**src/rtl/n_set_cache_multi_policy_controller_if.sv**
```systemverilog
// Request/response bundle between the cache controller and its victim-address generator.
//
// Handshake: a miss request is a one-cycle miss_i pulse with addr_i carrying the set.
// While a miss is in flight, further miss_i pulses are ignored.
// The response is a one-cycle done_o pulse, one cycle after the miss is accepted.
// addr_o is valid while done_o is high, and holds its value until the next done_o.
// hit_i is a fire-and-forget strobe with no response.
// There is no backpressure on either side.
interface n_set_cache_multi_policy_controller_if #(
  parameter int BW = 7
);
  logic          hit_i;
  logic          miss_i;
  logic [BW-1:0] addr_i;
  logic          done_o;
  logic [BW-1:0] addr_o;
  logic          state_dbg_o;

  modport master (
    output hit_i, miss_i, addr_i,
    input  done_o, addr_o, state_dbg_o
  );

  modport slave (
    input  hit_i, miss_i, addr_i,
    output done_o, addr_o, state_dbg_o
  );
endinterface

```
**src/rtl/n_set_cache_multi_policy_controller.sv**
```systemverilog
// Victim-address generator for an n-way set-associative cache.
// The replacement policy is fixed per instance: random LFSR, per-set FIFO pointer, or true LRU.
module n_set_cache_multi_policy_controller #(
  parameter int          CACHE_BLOCK_CAPACITY = 128,
  parameter int          CACHE_SET_SIZE       = 4,
  parameter int          POLICY               = 0,
  parameter logic [11:0] LFSR_SEED            = 12'hA11
) (
  input  logic clock_i,
  input  logic reset_i,
  n_set_cache_multi_policy_controller_if.slave bus
);
  localparam int BW_CAP = $clog2(CACHE_BLOCK_CAPACITY);
  localparam int BW_GRP = $clog2(CACHE_SET_SIZE);
  localparam int BW_SET = BW_CAP - BW_GRP;
  localparam int N_SET  = CACHE_BLOCK_CAPACITY / CACHE_SET_SIZE;
  localparam int GW     = (BW_GRP > 0) ? BW_GRP : 1;
  localparam int SW     = (BW_SET > 0) ? BW_SET : 1;

  typedef enum logic {IDLE = 1'b0, RESP = 1'b1} state_e;

  state_e              state_q, state_d;
  logic                done_q, done_d;
  logic [BW_CAP-1:0]   addr_q, addr_d;
  logic [SW-1:0]       req_set;
  logic [GW-1:0]       victim;
  logic [BW_CAP-1:0]   victim_addr;
  logic                miss_acc;

  // Zero-width fields collapse to constant zero so single-set and direct-mapped builds elaborate.
  if (BW_SET > 0) begin : g_set
    assign req_set = bus.addr_i[BW_SET-1:0];
  end else begin : g_noset
    assign req_set = '0;
  end

  if (BW_SET == 0) begin : g_va_way
    assign victim_addr = victim[BW_CAP-1:0];
  end else if (BW_GRP == 0) begin : g_va_set
    assign victim_addr = req_set[BW_CAP-1:0];
  end else begin : g_va_both
    assign victim_addr = {victim[BW_GRP-1:0], req_set[BW_SET-1:0]};
  end

  assign miss_acc = (state_q == IDLE) && bus.miss_i;

  always_comb begin
    state_d = state_q;
    done_d  = 1'b0;
    addr_d  = addr_q;
    case (state_q)
      IDLE: begin
        if (bus.miss_i) begin
          state_d = RESP;
          done_d  = 1'b1;
          addr_d  = victim_addr;
        end
      end
      RESP:    state_d = IDLE;
      default: state_d = IDLE;
    endcase
  end

  always_ff @(posedge clock_i) begin
    if (reset_i) begin
      state_q <= IDLE;
      done_q  <= 1'b0;
      addr_q  <= '0;
    end else begin
      state_q <= state_d;
      done_q  <= done_d;
      addr_q  <= addr_d;
    end
  end

  assign bus.done_o      = done_q;
  assign bus.addr_o      = addr_q;
  assign bus.state_dbg_o = state_q;

  if (POLICY == 1) begin : g_fifo
    logic [GW-1:0] ptr_q [N_SET];
    logic [GW-1:0] ptr_d [N_SET];

    assign victim = ptr_q[req_set];

    always_comb begin
      ptr_d = ptr_q;
      if (miss_acc) begin
        ptr_d[req_set] = (ptr_q[req_set] == GW'(CACHE_SET_SIZE - 1)) ? '0 : ptr_q[req_set] + 1'b1;
      end
    end

    always_ff @(posedge clock_i) begin
      if (reset_i) begin
        for (int s = 0; s < N_SET; s++) ptr_q[s] <= '0;
      end else begin
        ptr_q <= ptr_d;
      end
    end
  end else if (POLICY == 2) begin : g_lru
    logic [GW-1:0] age_q [N_SET][CACHE_SET_SIZE];
    logic [GW-1:0] age_d [N_SET][CACHE_SET_SIZE];
    logic [GW-1:0] req_way;
    logic          touch_en;
    logic [GW-1:0] touch_way;
    logic [GW-1:0] touch_old;

    if (BW_GRP > 0) begin : g_way
      assign req_way = bus.addr_i[BW_CAP-1:BW_SET];
    end else begin : g_noway
      assign req_way = '0;
    end

    // An accepted miss owns the update slot; a coincident hit is dropped.
    assign touch_en  = miss_acc || bus.hit_i;
    assign touch_way = miss_acc ? victim : req_way;
    assign touch_old = age_q[req_set][touch_way];

    always_comb begin
      victim = '0;
      for (int w = 0; w < CACHE_SET_SIZE; w++) begin
        if (age_q[req_set][w] == GW'(CACHE_SET_SIZE - 1)) victim = GW'(w);
      end
    end

    always_comb begin
      age_d = age_q;
      if (touch_en) begin
        for (int w = 0; w < CACHE_SET_SIZE; w++) begin
          if (GW'(w) == touch_way) begin
            age_d[req_set][w] = '0;
          end else if (age_q[req_set][w] < touch_old) begin
            age_d[req_set][w] = age_q[req_set][w] + 1'b1;
          end
        end
      end
    end

    always_ff @(posedge clock_i) begin
      if (reset_i) begin
        for (int s = 0; s < N_SET; s++) begin
          for (int w = 0; w < CACHE_SET_SIZE; w++) age_q[s][w] <= GW'(w);
        end
      end else begin
        age_q <= age_d;
      end
    end
  end else begin : g_rand
    logic [11:0] lfsr_q, lfsr_d;
    logic        fb;

    // x^12 + x^6 + x^4 + x + 1, stepped only when a miss is actually accepted.
    assign fb     = lfsr_q[11] ^ lfsr_q[5] ^ lfsr_q[3] ^ lfsr_q[0];
    assign lfsr_d = miss_acc ? {lfsr_q[10:0], fb} : lfsr_q;

    if (BW_GRP > 0) begin : g_pick
      assign victim = lfsr_q[GW-1:0];
    end else begin : g_zero
      assign victim = '0;
    end

    always_ff @(posedge clock_i) begin
      if (reset_i) lfsr_q <= LFSR_SEED;
      else         lfsr_q <= lfsr_d;
    end
  end
endmodule
```
**src/flat_wrapper.sv**
```systemverilog
// flat-port wrapper written by rule: the top's interface ports become plain ports
module n_set_cache_multi_policy_controller_flat 
#(
  parameter int          CACHE_BLOCK_CAPACITY = 128,
  parameter int          CACHE_SET_SIZE       = 4,
  parameter int          POLICY               = 0,
  parameter logic [11:0] LFSR_SEED            = 12'hA11
)
  (clock_i, reset_i, bus_hit_i, bus_miss_i, bus_addr_i, bus_done_o, bus_addr_o, bus_state_dbg_o);
  n_set_cache_multi_policy_controller_if bus_i ();
  input  logic clock_i;
  input  logic reset_i;
  input wire logic [$bits(bus_i.hit_i)-1:0] bus_hit_i;
  input wire logic [$bits(bus_i.miss_i)-1:0] bus_miss_i;
  input wire logic [$bits(bus_i.addr_i)-1:0] bus_addr_i;
  output wire logic [$bits(bus_i.done_o)-1:0] bus_done_o;
  output wire logic [$bits(bus_i.addr_o)-1:0] bus_addr_o;
  output wire logic [$bits(bus_i.state_dbg_o)-1:0] bus_state_dbg_o;
  assign bus_i.hit_i = bus_hit_i;
  assign bus_i.miss_i = bus_miss_i;
  assign bus_i.addr_i = bus_addr_i;
  assign bus_done_o = bus_i.done_o;
  assign bus_addr_o = bus_i.addr_o;
  assign bus_state_dbg_o = bus_i.state_dbg_o;
  n_set_cache_multi_policy_controller #(.CACHE_BLOCK_CAPACITY(CACHE_BLOCK_CAPACITY), .CACHE_SET_SIZE(CACHE_SET_SIZE), .POLICY(POLICY), .LFSR_SEED(LFSR_SEED)) u_core (.clock_i(clock_i), .reset_i(reset_i), .bus(bus_i));
endmodule
```
**config.mk**
```make
export PLATFORM = ihp-sg13g2
export DESIGN_NAME = n_set_cache_multi_policy_controller_flat
export DESIGN_NICKNAME = d
export VERILOG_FILES = /design/src/rtl/n_set_cache_multi_policy_controller_if.sv /design/src/rtl/n_set_cache_multi_policy_controller.sv /design/src/flat_wrapper.sv
export SDC_FILE = /design/constraint.sdc
export NUM_CORES = 1
export LEC_CHECK = 0
export ABC_AREA = 1
export ABC_CLOCK_PERIOD_IN_PS = 800
export BUFFER_PORTS_ARGS = -buffer_cell sg13g2_buf_4
export CAP_MARGIN = 15
export CORE_AREA = 18 18 81 84
export DETAILED_ROUTE_END_ITERATION = 16
export DIE_AREA = 0 0 99 102
export GPL_TIMING_DRIVEN = 0
export HOLD_SLACK_MARGIN = 0.02
export PLACE_DENSITY = 0.73
export SYNTH_ARGS = -nofsm -noshare
export SYNTH_HDL_FRONTEND = slang
export SYNTH_SLANG_ARGS = --single-unit
```
**constraint.sdc**
```tcl
create_clock -name clock_i -period 0.8 [get_ports clock_i]
set_clock_uncertainty 0.1 [all_clocks]
set_input_delay 0 -clock clock_i [delete_from_list [all_inputs] [get_ports clock_i]]
set_output_delay 0 -clock clock_i [all_outputs]
set_load 0.03 [all_outputs]
```
==> results of run 1 <==
-- worst max-delay path, delay by kind of cell (launching register included) --
family,cells,cell delay [ps]
buffers and inverters,4,320
AND/OR/NAND/NOR,1,100
flip-flops,1,200
AO/OA/AOI/OAI,1,50
-- per-layer routing --
layer | routed length [um] | vias up | GRT usage
Metal4 | 196 | 0 | 0
Metal5 | 0 | - | 0
Metal3 | 1120 | 28 | 0.06243
Metal1 | - | 383 | -
Metal2 | 1683 | 292 | 0.1335
-- cell type report --
cell class              count  area share
inverters                  15     0.03707
plain buffers               6     0.04942
multi-input cells          44      0.2039
flip-flops and latches     18      0.3784
repair buffers             34      0.2517
clock inverters             2    0.004633
clock buffers               5     0.01931
tie cells                  18     0.05560
-- per-stage QoR --
stage	std cells	setup TNS, ps	setup slack (ps)	utilization
floorplan	102	0	24.90	-
detailed placement	122	-3765	-387.1	0.4670
global route	142	-1817	-132.7	0.5860
finish	142	-900.9	-87.17	0.5860
global placement	118	0	19.70	0.4597
CTS	141	-705.4	-73.58	0.5769
-- power by group --
group | internal, mW | switching, mW | total (mW)
Combinational | 0.193 | 0.159 | 0.352
Clock | 0.132 | 0.210 | 0.342
Sequential | 1.28 | 0.0320 | 1.31
-- logic make-up after synthesis --
kind of cell / share of synthesized area
compound gates: 0.2015
xor+xnor: 0.03907
buf+inv: 0.1233
flops: 0.5934
other cells: 0.004884
simple gates: 0.03785
-- how the worst max path moves through the flow --
stage                      startpoint                       end  slack (ps)  depth (start not counted)
floorplan           u_core.bus.done_o   u_core.g_rand.lfsr_q[6]          20                          4
CTS                 u_core.bus.done_o      u_core.bus.addr_o[3]         -70                          6
global route        u_core.bus.done_o  u_core.g_rand.lfsr_q[10]        -130                          5
finish              u_core.bus.done_o   u_core.g_rand.lfsr_q[7]         -90                          6
detailed placement  u_core.bus.done_o      u_core.bus.addr_o[2]        -390                          6
global placement    u_core.bus.done_o   u_core.g_rand.lfsr_q[1]          20                          4
-- sequential cells by signal, summed over array words and instances, names as in the netlist --
| name | flops |
|---|---|
| u_core.bus.done_o | 1 |
| u_core.g_rand.lfsr_q | 12 |
| u_core.bus.addr_o | 5 |
-- placed cells by master, fill, tap and decap left out, drive strengths merged --
master | Yosys | routed
inv | 15 | 17
dfrbpq | 18 | 18
dlygate4sd3 | 0 | 8
buf | 7 | 37
o21ai | 16 | 16
nor2 | 1 | 1
nand2 | 5 | 5
a21oi | 17 | 17
xnor2 | 2 | 2
nor2b | 1 | 1
tiehi | 1 | 18
xor2 | 2 | 2
-- repair_timing --
action	CTS	global route
pin swaps	9	2
hold buffers	8	0
setup buffers	7	2
hold endpoints to repair	13	0
gates cloned	0	0
gates resized for setup	30	5
setup endpoints to repair	15	18
==> results.md, run 1 <==
- Status: finished, violations left
- Failing checks: setup timing
- Post-Syn Area: 0.001486 mm2
- Number of antenna diodes: 0
- Worst Reg-to-Reg Cells: 6
- First-pass GRT wire length: around 4900 um
- Final slew viol count: 0
- Final WL: between 2000 and 3000 um
- Synth area leader: dfrbpq_1
- Worst path slowest cell: dfrbpq_2
- Cells after Synth: between 80 and 90
- Final worst setup slack: -87.17 ps
- Nets: 153
- Area Growth Syn to Fin: 58.12%
- Tap cells: 0
- Primary FF master, synth: dfrbpq_1
- Sequential area share after synthesis: 0.5934
- Total power: ~2.0 mW
- Share of cells above drive strength 1: 0.3380
- Seq. cell area: slightly below 900 um2
- Final setup viols: 17
- CP Class: register to register
- GPL Wtd Cong: approximately 0.48
- Cells taking the most area after synthesis: dfrbpq_1, a21oi_1, o21ai_1
- FF-to-FF End: u_core.g_rand.lfsr_q[7]
- Die Y-Extent: ~100 um
- Gr ovfl total: 0
- Cell area power density: between 800 and 900 mW/mm2
- Vias in the first global route: between 700 and 800
- CTS tree: built
- Port Buffer Count: 16
- Worst vdd ir: approximately 0.0089 V
- Most frequent cell after synthesis: dfrbpq_1
- Clk sink count: 18
- Post-synth cell types: 13
- Worst Hold Launch: bus_miss_i
- I/O pin count: 20
- Die ar.: 0.01010 mm2
- Mean post-synth cell area: between 15 and 20 um2
- Initial DRC Count: 60
- Num CTS Buffers: 5
- Filler cell count: roughly 210
- Number of remaining DRC errors: 0
- Flops & latches, synth: 18
- Core Footprint: approximately 0.004 mm2
- Critical path capture point type: register
- Final Critical Period: between 800 and 900 ps
- Clk slew on worst S/H paths: about 60 ps
- Leakage: ~130 nW
- Fin area: about 0.0023 mm2
- Post-route ant nets: 0
- WP data arrival: between 800 and 900 ps
- Hold Fails Final Rpt: 0
- Worst skew pair latency: between 150 and 200 ps
- Hold Slack: just under 60 ps
- Cell count of the worst hold path: 5
- Routed len/inst: ~21 um
- Tightest Pin Transition: about 170 ps
- Area of the multi-input gates: between 400 and 500 um2
- Placed inst area: 0.001872 mm2
- Clock buffer depth: 2
- Vias per inst: around 5.0
- RSZ-0062 raised after global routing: yes
- Gr usage total: 0.04714
- Pin count of the biggest net entering global routing: 9
- CP max FO: 8
- Site Rows: 17
- Top cell type's share of synthesized area: 0.5934
- Synth top cells by count: dfrbpq_1, a21oi_1, o21ai_1
- Period utilization: 1.109
- Critical Path, Cell by Cell: nor2b_2 > buf_8 > buf_16 > buf_16 > buf_16 > a21oi_2
- DR pass1 iterations: 4
- Slowest stage delay, CP: around 200 ps
- Max-cap violations: 0
- Slack of the worst reg-to-reg path: -90 ps
- Ys Warns: 1
- H-tree depth: 2
- Hold Path Class: input pin to register
- Antenna violations before repair: 0
- Startpoint Class: register
- Max-fanout violation count: 0
- Fmax: around 1100 MHz
- WHS Endpoint: u_core.bus.done_o
- Critical R2R Launch: u_core.bus.done_o
- Relative slew slack: 0.9313
- Critical Path RT: between 700 and 800 ps
- Hpwl dp: roughly 2000 um
- Initial core utilization: 0.3706
- Vias: about 700
- Chip width: 99 um
- CTS root buffer: buf_2
- Most Frequent Cell on Critical Path: buf_16
Power figures use the tool's default switching activity.
==> run 2: changes to the inputs <==
--- a/config.mk
+++ b/config.mk
@@ -5,16 +5,15 @@
 export SDC_FILE = /design/constraint.sdc
 export NUM_CORES = 1
 export LEC_CHECK = 0
-export ABC_AREA = 1
 export ABC_CLOCK_PERIOD_IN_PS = 800
 export BUFFER_PORTS_ARGS = -buffer_cell sg13g2_buf_4
-export CAP_MARGIN = 15
+export CAP_MARGIN = 20
 export CORE_AREA = 18 18 81 84
 export DETAILED_ROUTE_END_ITERATION = 16
 export DIE_AREA = 0 0 99 102
 export GPL_TIMING_DRIVEN = 0
 export HOLD_SLACK_MARGIN = 0.02
-export PLACE_DENSITY = 0.73
+export PLACE_DENSITY = 0.72
 export SYNTH_ARGS = -nofsm -noshare
 export SYNTH_HDL_FRONTEND = slang
 export SYNTH_SLANG_ARGS = --single-unit
==> results.md, run 2 <==
- Mean post-synth cell area: 18.33 um2
- WP data arrival: 840 ps
- Cell area power density: ~800 mW/mm2
- Critical path capture point type: register
- Hold Path Class: input pin to register
- DP Cell Count: ~120
- Max-cap violations: 0
- Vias: 694
- Share of cells above drive strength 1: 0.4336
- Clock buffer depth: 2
- Final setup viols: 16
- Primary FF master, synth: dfrbpq_1
- Cell count of the worst hold path: 4
- Hold Slack: 66.21 ps
- CP max FO: 5
- Nets: between 150 and 200
- Final slew viol count: 0
- Initial core utilization: 0.3656
- Vias in the first global route: roughly 740
- Max-fanout violation count: 0
- Status: finished, violations left
- Worst Reg-to-Reg Cells: 4
- Leakage: roughly 120 nW
- Tap cells: 0
- Critical R2R Launch: u_core.bus.done_o
- Routed len/inst: between 15 and 20 um
- Cells after Synth: 80
- Die Y-Extent: between 100 and 150 um
- Critical Path RT: just under 800 ps
- Fmax: roughly 1200 MHz
- Max reg flops: 12
- GPL Wtd Cong: around 0.5
- Synth area leader: dfrbpq_1
- Worst skew pair latency: around 190 ps
- Worst Hold Launch: reset_i
- Top cell type's share of synthesized area: 0.6015
- I/O pin count: 20
- Sequential area share after synthesis: 0.6015
- Number of antenna diodes: 0
- Reg with most FFs: u_core.g_rand.lfsr_q
- Period utilization: 1.074
- Final Non-Filler Cells: approximately 140
- Port Buffer Count: 15
- Tightest Pin Transition: ~240 ps
- CP Class: register to register
- Initial DRC Count: 35
- Most frequent cells in the layout: tiehi, buf_4, nand2_2, dfrbpq_1
- Vias per inst: 4.853
- Hold Fails Final Rpt: 0
- Post-route ant nets: 0
- Final WL: 2836 um
- Gr ovfl total: 0
- Clk slew on worst S/H paths: 60 ps
- Commonest non-fill, non-tap cell in the layout: tiehi
- Startpoint Class: register
- Hpwl dp: ~1900 um
- DR pass1 iterations: 4
- Most frequent cell after synthesis: nand2_1
- Total power: 1.921 mW
- CTS root buffer: buf_2
- Failing checks: setup timing
- Site Rows: 17
- Core Footprint: between 0.004 and 0.005 mm2
- First-pass GRT wire length: between 4000 and 5000 um
- Critical path launch point: u_core.bus.done_o
- Ys Warns: 1
- H-tree depth: 2
- Flops & latches, synth: 18
- Pin count of the biggest net entering global routing: 9
- Chip width: 99 um
- Worst vdd ir: approximately 0.011 V
- RSZ-0062 raised after global routing: yes
- Number of remaining DRC errors: 0
- Gr usage total: 0.04422
- Clk sink count: 18
- Antenna violations before repair: 0
- Relative slew slack: 0.9058
- Die ar.: between 0.01 and 0.015 mm2
- Post-Syn Area: 0.001466 mm2
- CTS tree: built
- Synth top cells by count: nand2_1, dfrbpq_1, a21oi_1
- Final setup TNS: -641.4 ps
- Final worst setup slack: -59.50 ps
- Num CTS Buffers: 5
- Final Critical Period: approximately 860 ps
- Cells taking the most area after synthesis: dfrbpq_1, nand2_1, a21oi_1
- Post-synth cell types: 15
- Area Growth Syn to Fin: 62.99%
run 2: cell types whose count changed after synthesis, sizes merged:
cell	change
a21o	+2
a21oi	-4
buf	+1
inv	-15
mux2	+3
nand2	+21
nand2b	+1
nand3	+1
o21ai	-16
or2	+3
xor2	-2
run 2: final cells by class:
cell class                      instances  area [um2]
Sequential cell                        18       887.2
Clock inverter                          2       10.89
Timing Repair Buffer                   39       586.1
Fill cell                             204        1620
Buffer                                  8       136.1
Tie cell                               18       130.6
Clock buffer                            5       45.36
Multi-Input combinational cell         53       593.3
run 2: critical path, stage by stage (launching register included):
cell,delay (ps)
dfrbpq_2,200
nor2b_2,90
buf_8,110
mux2_1,150
or2_1,100
run 2: repair_timing:
item                       CTS  global route
setup endpoints to repair   15            18
hold endpoints to repair     6             0
gates resized for setup     32            12
setup buffers                8             1
hold buffers                11             0
pin swaps                   10             1
run 2: power by group:
| part | internal [mW] | total [mW] | switching (mW) |
|---|---|---|---|
| Combinational | 0.179 | 0.307 | 0.128 |
| Clock | 0.132 | 0.333 | 0.201 |
| Sequential | 1.26 | 1.28 | 0.0230 |
| Total | 1.57 | 1.92 | 0.352 |
run 2: through the flow:
step	setup slack, ps	cell area [um2]	util
global route	-97.59	2390	0.5959
floorplan	-66.28	1602	-
CTS	-66.58	2335	0.5824
detailed placement	-246.6	1849	0.4611
finish	-59.50	2390	0.5959
global placement	-59.00	1820	0.4538
run 2: final timing paths:
kind / to / slack, ps
max: u_core.g_rand.lfsr_q[11] / -60
min reg2reg: u_core.g_rand.lfsr_q[6] / 200
min: u_core.bus.addr_o[0] / 70
max reg2reg: u_core.g_rand.lfsr_q[11] / -60
run 2: routing by layer:
layer | global-route usage | up-vias | wire length (um)
Metal3 | 0.06615 | 7 | 1139
Metal2 | 0.1142 | 307 | 1671
Metal5 | 0 | - | 4
Metal4 | 0.001410 | 2 | 20
Metal1 | - | 378 | -
run 2: kinds of logic after synthesis:
family | after synthesis | share of synthesized area
AND/OR/NAND/NOR | 33 | 0.1733
flip-flops | 18 | 0.6015
AO/OA/AOI/OAI | 15 | 0.09777
buffers and inverters | 8 | 0.06559
multiplexers | 3 | 0.03713
XOR/XNOR | 2 | 0.01980
other | 1 | 0.004950
